==> config.mk <==
export PLATFORM = asap7
export DESIGN_NAME = exception_sequencer
export DESIGN_NICKNAME = d
export VERILOG_FILES = /design/src/rtl/exception_sequencer.sv
export SDC_FILE = /design/constraint.sdc
export NUM_CORES = 1
export LEC_CHECK = 0
export ABC_CLOCK_PERIOD_IN_PS = 230
export BUFFER_PORTS_ARGS = -buffer_cell BUFx2_ASAP7_75t_R
export CAP_MARGIN = 10
export CORE_MARGIN = 2
export CORE_UTILIZATION = 30
export CORNER = BC
export CTS_CLUSTER_SIZE = 30
export DETAILED_ROUTE_END_ITERATION = 10
export MAX_ROUTING_LAYER = M5
export SLEW_MARGIN = 20
export SYNTH_ARGS = -nofsm -noshare
export SYNTH_HDL_FRONTEND = slang
export SYNTH_SLANG_ARGS = --single-unit
==> constraint.sdc <==
# times in ps, capacitances in fF
create_clock -name clock -period 230 [get_ports clock]
set_input_delay 23 -clock clock [delete_from_list [all_inputs] [get_ports clock]]
set_output_delay 23 -clock clock [all_outputs]
set_load 2 [all_outputs]
==> src/rtl/exception_sequencer.sv <==
// Multicycle exception/return sequencer: saves EPC, fetches the handler byte
// from the vector table after MEM_LATENCY wait cycles, loads PC, pulses done.
module exception_sequencer #(
  parameter int unsigned ADDR_W      = 32,
  parameter int unsigned NUM_CAUSES  = 3,
  parameter int unsigned VEC_BASE    = 253,
  parameter int unsigned MEM_LATENCY = 2
) (
  input  logic                  clock,
  input  logic                  reset,
  input  logic [NUM_CAUSES-1:0] exc_req,
  input  logic                  rte_req,
  input  logic [ADDR_W-1:0]     pc_current,
  input  logic [ADDR_W-1:0]     epc_in,
  input  logic [7:0]            mem_rdata,
  output logic                  busy,
  output logic [1:0]            cause,
  output logic                  epc_write,
  output logic [ADDR_W-1:0]     epc_value,
  output logic                  mem_read,
  output logic [ADDR_W-1:0]     mem_addr,
  output logic                  pc_write,
  output logic [ADDR_W-1:0]     pc_value,
  output logic                  done
);

  typedef enum logic [2:0] {
    IDLE, SAVE_EPC, MEM_ADDR, MEM_WAIT, LOAD_PC, RTE, DONE
  } state_t;

  localparam logic [3:0] LAT = 4'(MEM_LATENCY);

  state_t     state;
  logic [3:0] cnt;
  logic       req_any;
  logic [1:0] req_idx;

  // Lowest set request index wins.
  always_comb begin
    req_any = |exc_req;
    req_idx = '0;
    for (int unsigned i = NUM_CAUSES; i > 0; i--) begin
      if (exc_req[i-1]) req_idx = 2'(i - 1);
    end
  end

  // Outputs are registered alongside the state they belong to, so each one is
  // valid exactly during its state; read data is captured on the edge that
  // leaves the last wait cycle, when it is guaranteed valid.
  always_ff @(posedge clock) begin
    if (!reset) begin
      state     <= IDLE;
      cnt       <= '0;
      cause     <= '0;
      busy      <= 1'b0;
      epc_write <= 1'b0;
      epc_value <= '0;
      mem_read  <= 1'b0;
      mem_addr  <= '0;
      pc_write  <= 1'b0;
      pc_value  <= '0;
      done      <= 1'b0;
    end else begin
      epc_write <= 1'b0;
      epc_value <= '0;
      mem_read  <= 1'b0;
      pc_write  <= 1'b0;
      pc_value  <= '0;
      done      <= 1'b0;
      case (state)
        IDLE: begin
          if (req_any) begin
            state     <= SAVE_EPC;
            cause     <= req_idx;
            busy      <= 1'b1;
            epc_write <= 1'b1;
            epc_value <= pc_current - ADDR_W'(4);
          end else if (rte_req) begin
            state    <= RTE;
            busy     <= 1'b1;
            pc_write <= 1'b1;
            pc_value <= epc_in;
          end
        end
        SAVE_EPC: begin
          state    <= MEM_ADDR;
          mem_read <= 1'b1;
          mem_addr <= ADDR_W'(VEC_BASE) + ADDR_W'(cause);
        end
        MEM_ADDR: begin
          cnt <= LAT;
          if (LAT != 4'd0) begin
            state    <= MEM_WAIT;
            mem_read <= 1'b1;
          end else begin
            state    <= LOAD_PC;
            pc_write <= 1'b1;
            pc_value <= ADDR_W'(mem_rdata);
          end
        end
        MEM_WAIT: begin
          cnt <= cnt - 4'd1;
          if (cnt == 4'd1) begin
            state    <= LOAD_PC;
            pc_write <= 1'b1;
            pc_value <= ADDR_W'(mem_rdata);
          end else begin
            mem_read <= 1'b1;
          end
        end
        LOAD_PC: begin
          state    <= DONE;
          mem_addr <= '0;
          done     <= 1'b1;
        end
        RTE: begin
          state <= DONE;
          done  <= 1'b1;
        end
        DONE: begin
          state <= IDLE;
          busy  <= 1'b0;
        end
        default: begin
          state <= IDLE;
          busy  <= 1'b0;
        end
      endcase
    end
  end

endmodule

==> results.tsv, run 1 <==
stage	metric	value	unit
placement	place_area	64.5	sq um
power_and_ir_drop	power.density	24000	mW/mm^2
setup_path	critPathSlowestCell	DFFHQNx1	
flow_run	maxCapViolCount	0	
hold_path	worstHoldPathType	in2reg	
logic_synthesis	ys_ff_latch	82	
setup_path	cpPeakStageDelay	42	ps
timing	tightestPinTransition	67.8	ps
hold_path	worst_hold_path.endpoint	epc_value[31]	
finish	layout-drive-gt1-share	0.528	
global_route	first_global_vias	4461	
setup_path	worstPathRequired	271	ps
timing	drv_slew	0	
timing	timing.slew.headroom	0.788	
setup_path	rrSetupSlack	28	ps
detailed_routing	dr.pass1.iters	2	
detailed_routing	wl_per_cell	1.85	microns
placement	place.gp.congestion	0.577	
hold_path	hold_path_depth	4	
setup_path	worstReg2RegStart	state[0]	
logic_synthesis	yosysSeqAreaShare	0.458	
setup_path	cp.arrival	243	ps
setup_path	cp-end-kind	flop	
setup_path	path_cells	BUFx3 > AND3x1 > AND3x1 > INVx1 > BUFx3 > AOI21x1 > BUFx2	
timing	rsz0062_at_grt	no	
power_and_ir_drop	power.leakage	46.2	nW
finish	final_area	75.4	sq um
timing	timing_hold_violations_final	0	
detailed_routing	via_per_inst	5.59	
finish	fillers	818	
floorplan	ios	181	
timing	fmax	4.95	GHz
setup_path	crit_family	buffers and inverters	
detailed_routing	ant_nets	0	
logic_synthesis	ys.warnings.count	1	
hold_path	worstHoldStart	pc_current[31]	
logic_synthesis	ys_async_sr_fraction	0	
finish	layout_commonest_cell	BUFx2	
logic_synthesis	netlist_area	52.2	sq um
setup_path	reg2reg_to	epc_value[13]	
logic_synthesis	ys_types	31	
clock_tree	tritoncts	done	
detailed_routing	drc	0	
floorplan	dieArea	295	sq um
logic_synthesis	avgSynthCellArea	0.125	sq um
floorplan	die_w	17.2	microns
timing	finalCritPeriodShare	0.878	
global_route	track_usage	0.0774	
detailed_routing	routed_wl	1.45	mm
timing	timing.final.ws_setup	28.1	ps
timing	fin_skew	3.85	ps
detailed_routing	drtIter0Drc	77	
finish	diodes	0	
floorplan	rows	48	
placement	io_buffers	157	
outcome	status	finished, final reports clean	
detailed_routing	vias	4378	
floorplan	coreArea	170	sq um
setup_path	cp_max_fo	14	
clock_tree	clk_latency	49	ps
clock_tree	numCtsBuffers	9	
global_route	grt_pass1_wl	2.25	mm
clock_tree	htree_levels	3	
clock_tree	path_clk_slew	22	ps
clock_tree	cts_buffer_depth	2	
placement	place_ws	17.7	ps
clock_tree	clockRootBuffer	BUFx4	
timing	period_needed	202	ps
setup_path	path_class	reg2reg	
logic_synthesis	synth_cells	419	
placement	dp_hpwl	1.13	mm
clock_tree	cts_sinks	82	
finish	area_growth	44.5	%
finish	fin_util	0.444	
global_route	grt_start_max_net_pins	34	
setup_path	worstSetupStartpointType	flop	
setup_path	reg2reg_depth	7	
logic_synthesis	synth_flop_cell	DFFHQNx1	
setup_path	cp.buffers_inverters	4	
timing	setup_viol	0	
finish	nNetsFinal	760	
power_and_ir_drop	peakVddDrop	5700	uV
finish	mostFrequentLayoutCells	BUFx2 (269), INVx1 (88), DFFHQNx1 (82), AND3x1 (35), AND2x2 (33)	
floorplan	chipHeight	17.2	microns
global_route	grt-ovfl-total	0	
floorplan	start_util	0.307	
setup_path	crit_cells	7	
timing	setup_tns	0	ps
timing	hold_ws	2.80	ps
==> layout make-up <==
cell class / instances / area [sq um] / share of cell area
multi-input combinational: 203 / 21.0 / 0.278
clock buffer: 13 / 2.46 / 0.0327
clock inverter: 3 / 0.321 / 0.00425
tap: 96 / 2.80 / 0.0371
tie: 23 / 1.01 / 0.0133
sequential: 82 / 23.9 / 0.317
inverter: 88 / 3.85 / 0.0510
timing repair buffer: 275 / 20.1 / 0.267
==> cells by family after synthesis <==
| kind of cell | after synthesis | synth area share |
|---|---|---|
| buffers and inverters | 133 | 0.140 |
| flip-flops | 82 | 0.458 |
| AND/OR/NAND/NOR | 124 | 0.215 |
| other | 1 | 0.000838 |
| XOR/XNOR | 15 | 0.0478 |
| AO/OA/AOI/OAI | 64 | 0.139 |
==> worst max-delay path by stage <==
| stage | endpoint | from | slack [ps] |
|---|---|---|---|
| floorplan | pc_value[23] | state[2] | 46 |
| global placement | epc_value[28] | pc_current[2] | 21 |
| detailed placement | epc_value[28] | pc_current[2] | 18 |
| CTS | epc_value[13] | state[2] | 29 |
| global route | epc_value[13] | state[0] | 20 |
| finish | epc_value[13] | state[0] | 28 |
==> per-layer routing <==
metal	GRT usage	wire (microns)	vias up
M7	-	0	-
M6	-	0	0
M5	0.0456	168	0
M4	0.0192	112	132
M3	0.115	656	278
M2	0.113	512	2175
M1	-	-	1793
==> power by group <==
part           internal [mW]  switching (mW)
combinational          0.291           0.301
sequential             0.664          0.0367
clock                  0.307           0.212
total                   1.26           0.549
==> Yosys cell counts (2+ instances only) <==
cell | number | area [sq um]
INVx1 | 88 | 3.85
DFFHQNx1 | 82 | 23.9
BUFx2 | 42 | 3.06
AND3x1 | 35 | 3.06
AND2x2 | 33 | 2.89
OR3x1 | 18 | 1.57
OA21x2 | 17 | 1.74
AOI21x1 | 14 | 1.63
OAI21x1 | 10 | 1.17
AO32x1 | 9 | 1.05
NAND2x1 | 9 | 0.787
NOR2x1 | 8 | 0.700
XNOR2x2 | 8 | 1.28
AO21x1 | 7 | 0.612
OR2x2 | 6 | 0.525
XNOR2x1 | 6 | 1.05
OR4x1 | 5 | 0.510
AND4x1 | 3 | 0.306
OAI22x1 | 3 | 0.437
BUFx6f | 2 | 0.292
OA22x2 | 2 | 0.292
OR3x4 | 2 | 0.262
OR5x1 | 2 | 0.233
==> tightest hold or removal path: stages <==
cell and delay [ps]:
BUFx2 10, BUFx2 13, XNOR2x1 6, AND2x2 13
==> through the flow <==
stage	power (mW)	instances
3_3_place_gp	1.27	655
5_1_grt	1.87	783
4_1_cts	1.82	783
6_report	1.81	783
2_1_floorplan	1.13	441
3_5_place_dp	1.27	655
==> flip-flops by register name (all words and copies together) (netlist names) <==
name / cells
busy: 1
cause: 2
cnt: 4
done: 1
epc_value: 32
epc_write: 1
mem_addr: 4
mem_read: 1
pc_value: 32
pc_write: 1
state: 3
==> timing repair <==
action,CTS,global route
hold buffers,112,0
gates resized for setup,0,0
endpoints found under the hold margin,64,0
setup buffers,0,0
No activity file was read; power rests on OpenSTA's default activity.
==> run 2: changes to the inputs <==
ABC_CLOCK_PERIOD_IN_PS = 199   (was 230)
clock period = 199 ps   (was 230 ps; I/O delays follow)
==> results.tsv, run 2 (same netlist as run 1, synthesis figures left out) <==
stage	metric	value	unit
finish	area_growth	48.6	%
setup_path	cp_max_fo	10	
timing	timing.final.ws_setup	10.3	ps
clock_tree	htree_levels	3	
setup_path	cp-end-kind	flop	
global_route	grt-ovfl-total	0	
clock_tree	path_clk_slew	21	ps
global_route	first_global_vias	4662	
timing	timing.slew.headroom	0.843	
finish	diodes	0	
finish	fin_cells	815	
timing	timing_hold_violations_final	0	
setup_path	cpPeakStageDelay	44	ps
finish	mostFrequentLayoutCells	BUFx2 (289), INVx1 (88), DFFHQNx1 (81), AND3x1 (34), AND2x2 (32)	
placement	dp.cells	667	
timing	drv_slew	0	
finish	nNetsFinal	792	
power_and_ir_drop	power.density	26100	mW/mm^2
timing	finalCritPeriodShare	0.948	
floorplan	die_w	17.2	microns
timing	fmax	5.30	GHz
placement	place_ws	3.22	ps
finish	layout-drive-gt1-share	0.552	
detailed_routing	wl_per_cell	1.83	microns
clock_tree	clockRootBuffer	BUFx4	
detailed_routing	routed_wl	1.49	mm
hold_path	worstHoldStart	epc_in[10]	
placement	dp_hpwl	1.15	mm
placement	place_area	65.6	sq um
finish	final_area	77.6	sq um
setup_path	path_class	reg2reg	
global_route	grt_start_max_net_pins	34	
global_route	grt_pass1_wl	2.35	mm
timing	period_needed	189	ps
power_and_ir_drop	peakVddDrop	5500	uV
setup_path	worstSetupStartpointType	flop	
setup_path	crit_family	simple AND/OR/NAND/NOR gates	
setup_path	crit_path_frequent_cell	AND2x2	
hold_path	worstHoldPathType	in2reg	
placement	place.gp.congestion	0.636	
clock_tree	cts_buffer_depth	2	
timing	rsz0062_at_grt	no	
setup_path	cp.arrival	230	ps
power_and_ir_drop	power.leakage	48.4	nW
global_route	track_usage	0.0797	
power_and_ir_drop	power	2.03	mW
timing	setup_viol	0	
finish	layout_commonest_cell	BUFx2	
setup_path	worstPathRequired	240	ps
floorplan	start_util	0.307	
detailed_routing	vias	4541	
clock_tree	cts_setup_buffers	0	
floorplan	dieArea	295	sq um
setup_path	cp.buffers_inverters	3	
clock_tree	cts_sinks	82	
timing	setup_tns	0	ps
clock_tree	numCtsBuffers	9	
floorplan	rows	48	
outcome	status	finished, final reports clean	
detailed_routing	ant_nets	0	
setup_path	path_cells	BUFx3 > INVx1 > AND3x1 > AND2x2 > AO32x1 > BUFx2 > AND2x2	
detailed_routing	drtIter0Drc	77	
flow_run	maxCapViolCount	0	
setup_path	critPathSlowestCell	DFFHQNx1	
floorplan	coreArea	170	sq um
detailed_routing	drc	0	
detailed_routing	via_per_inst	5.57	
detailed_routing	dr.pass1.iters	4	
setup_path	worstReg2RegStart	state[1]	
placement	io_buffers	157	
finish	reg_top3	epc_value (32), pc_value (32)	
clock_tree	clk_latency	49	ps
setup_path	cp-startpoint	state[1]	
clock_tree	tritoncts	done	
floorplan	chipHeight	17.2	microns
floorplan	ios	181	
timing	fin_skew	3.83	ps
timing	tightestPinTransition	50.1	ps
## run 2: metal layers
metal,up-vias,routed length [microns],global-route usage
M7,-,0,-
M6,0,0,-
M5,0,171,0.0468
M4,123,114,0.0196
M3,285,679,0.120
M2,2276,528,0.115
M1,1857,-,-
## run 2: path summary, 6_finish.rpt
check | to | slack [ps] | cells after the start
worst max-delay path | pc_value[6] | 10 | 7
worst min-delay path | pc_value[10] | 3 | 4
worst max register to register | pc_value[6] | 10 | 7
worst min register to register | mem_addr[7] | 46 | 2
## run 2: where the power goes
group | internal (mW) | leakage (nW) | switching, mW
registers | 0.769 | 13.5 | 0.0481
clock network | 0.260 | 1.96 | 0.243
logic | 0.356 | 33.0 | 0.350
total | 1.38 | 48.4 | 0.641
## run 2: worst register-to-register path: cells and delay by family (launching register included)
kind	cells	stage delay (ps)
flip-flops	1	44
buffers and inverters	3	52
AND/OR/NAND/NOR	3	61
AO/OA/AOI/OAI	1	23
## run 2: area by class of cell
type	count	area, sq um
clock buffers	11	1.79
clock inverters	5	0.467
well taps	96	2.80
repair buffers	307	22.7
multi-input cells	203	21.0
flip-flops and latches	82	23.9
inverters	88	3.85
fillers	853	92.5
tie cells	23	1.01
## run 2: metrics by stage
stage               hold WS (ps)  utilization
global route              0.0695        0.456
detailed placement          31.4        0.386
floorplan                   16.3            -
CTS                       0.0599        0.455
global placement            31.3        0.386
finish                      3.17        0.456
## run 2: repair_timing
action,in CTS,in global routing
hold endpoints to repair,69,2
gates resized for setup,0,3
hold buffers,130,2
setup endpoints to repair,0,9
==> run 3: changes to the inputs <==
CORE_MARGIN = unset   (was 2)
==> results.tsv, run 3 (same netlist as run 1, synthesis figures left out) <==
stage	metric	value	unit
timing	fin_skew	3.12	ps
floorplan	chipHeight	15.2	microns
floorplan	coreArea	170	sq um
flow_run	maxCapViolCount	0	
clock_tree	clk_latency	48	ps
finish	layout_commonest_cell	BUFx2	
floorplan	start_util	0.307	
setup_path	cp-end-kind	flop	
timing	tightestPinTransition	48.5	ps
detailed_routing	routed_wl	1.27	mm
placement	io_buffers	157	
detailed_routing	dr.pass1.iters	3	
clock_tree	htree_levels	3	
clock_tree	clockRootBuffer	BUFx4	
timing	setup_viol	0	
outcome	status	finished, final reports clean	
setup_path	cp.arrival	229	ps
setup_path	cp-startpoint	state[1]	
timing	finalCritPeriodShare	0.947	
setup_path	worstReg2RegStart	state[1]	
global_route	first_global_vias	4512	
timing	drv_slew	0	
placement	place_ws	3.39	ps
finish	mostFrequentLayoutCells	BUFx2 (288), INVx1 (88), DFFHQNx1 (81), AND3x1 (35), AND2x2 (33)	
finish	layout-drive-gt1-share	0.552	
global_route	track_usage	0.0875	
global_route	grt_start_max_net_pins	34	
finish	nNetsFinal	794	
timing	rsz0062_at_grt	no	
hold_path	worstHoldPathType	in2reg	
finish	final-seq-area	23.9	sq um
timing	hold_ws	2.23	ps
setup_path	worstPathRequired	240	ps
placement	place.gp.congestion	0.597	
timing	timing_hold_violations_final	0	
floorplan	rows	48	
timing	timing.final.ws_setup	10.6	ps
floorplan	die_w	15.2	microns
detailed_routing	drc	0	
timing	period_needed	188	ps
global_route	grt_pass1_wl	2.01	mm
clock_tree	tritoncts	done	
timing	fmax	5.31	GHz
finish	reg_top3	epc_value (32), pc_value (32)	
clock_tree	numCtsBuffers	9	
detailed_routing	ant_nets	0	
detailed_routing	drtIter0Drc	134	
timing	timing.slew.headroom	0.849	
floorplan	ios	181	
placement	dp_hpwl	951	microns
clock_tree	cts_sinks	82	
global_route	grt-ovfl-total	0	
detailed_routing	wl_per_cell	1.55	microns
detailed_routing	vias	4443	
setup_path	worstSetupStartpointType	flop	
finish	fin_util	0.457	
finish	fillers	860	
hold_path	worstHoldStart	pc_current[25]	
detailed_routing	via_per_inst	5.44	
power_and_ir_drop	power.leakage	48.1	nW
power_and_ir_drop	power.density	25400	mW/mm^2
setup_path	cp_max_fo	9	
finish	multi_input_area	21.0	sq um
timing	setup_tns	0	ps
setup_path	path_class	reg2reg	
clock_tree	path_clk_slew	21	ps
finish	area_growth	48.8	%
finish	diodes	0	
power_and_ir_drop	peakVddDrop	5340	uV
clock_tree	cts_buffer_depth	2	
floorplan	dieArea	231	sq um
run 3: area by class of cell:
class,count,share of cell area
flip-flops and latches,82,0.308
repair buffers,309,0.296
multi-input cells,203,0.270
inverters,88,0.0496
well taps,96,0.0360
clock buffers,10,0.0175
tie cells,23,0.0130
clock inverters,6,0.00976
run 3: metrics by stage:
step	power (mW)	cells	instance area [sq um]
floorplan	1.31	441	53.2
global placement	1.49	668	65.8
detailed placement	1.49	668	65.8
CTS	1.97	804	76.7
global route	2.04	817	77.7
finish	1.97	817	77.7
run 3: metal layers:
metal | up-vias | wire, microns | GRT usage | part of all wire
M7 | - | 0 | - | 0
M6 | 0 | 0 | - | 0
M5 | 0 | 114 | 0.0438 | 0.090
M4 | 118 | 93 | 0.0176 | 0.073
M3 | 253 | 592 | 0.132 | 0.47
M2 | 2212 | 469 | 0.137 | 0.37
M1 | 1860 | - | - | -
run 3: critical path: stages (launching register included):
cell	delay, ps
DFFHQNx2	47
BUFx3	21
INVx1	13
AND3x1	25
AND2x2	24
AO32x1	22
BUFx2	14
AND2x2	13
run 3: what timing repair did:
action                                 4_1_cts  5_1_grt
setup buffers                                0        2
setup endpoints to repair                    0        8
hold buffers                               120       11
gates resized for setup                      0        1
endpoints found under the hold margin       68       11
run 3: power by group:
part | switching [mW] | internal, mW
combinational | 0.351 | 0.371
clock | 0.242 | 0.197
sequential | 0.0455 | 0.769
total | 0.638 | 1.34
run 3: final timing paths:
check | cells after the start | endpoint | slack (ps)
hold reg to reg | 2 | mem_addr[7] | 46
setup / recovery | 7 | pc_value[5] | 11
hold / removal | 4 | epc_value[25] | 2
setup reg to reg | 7 | pc_value[5] | 11
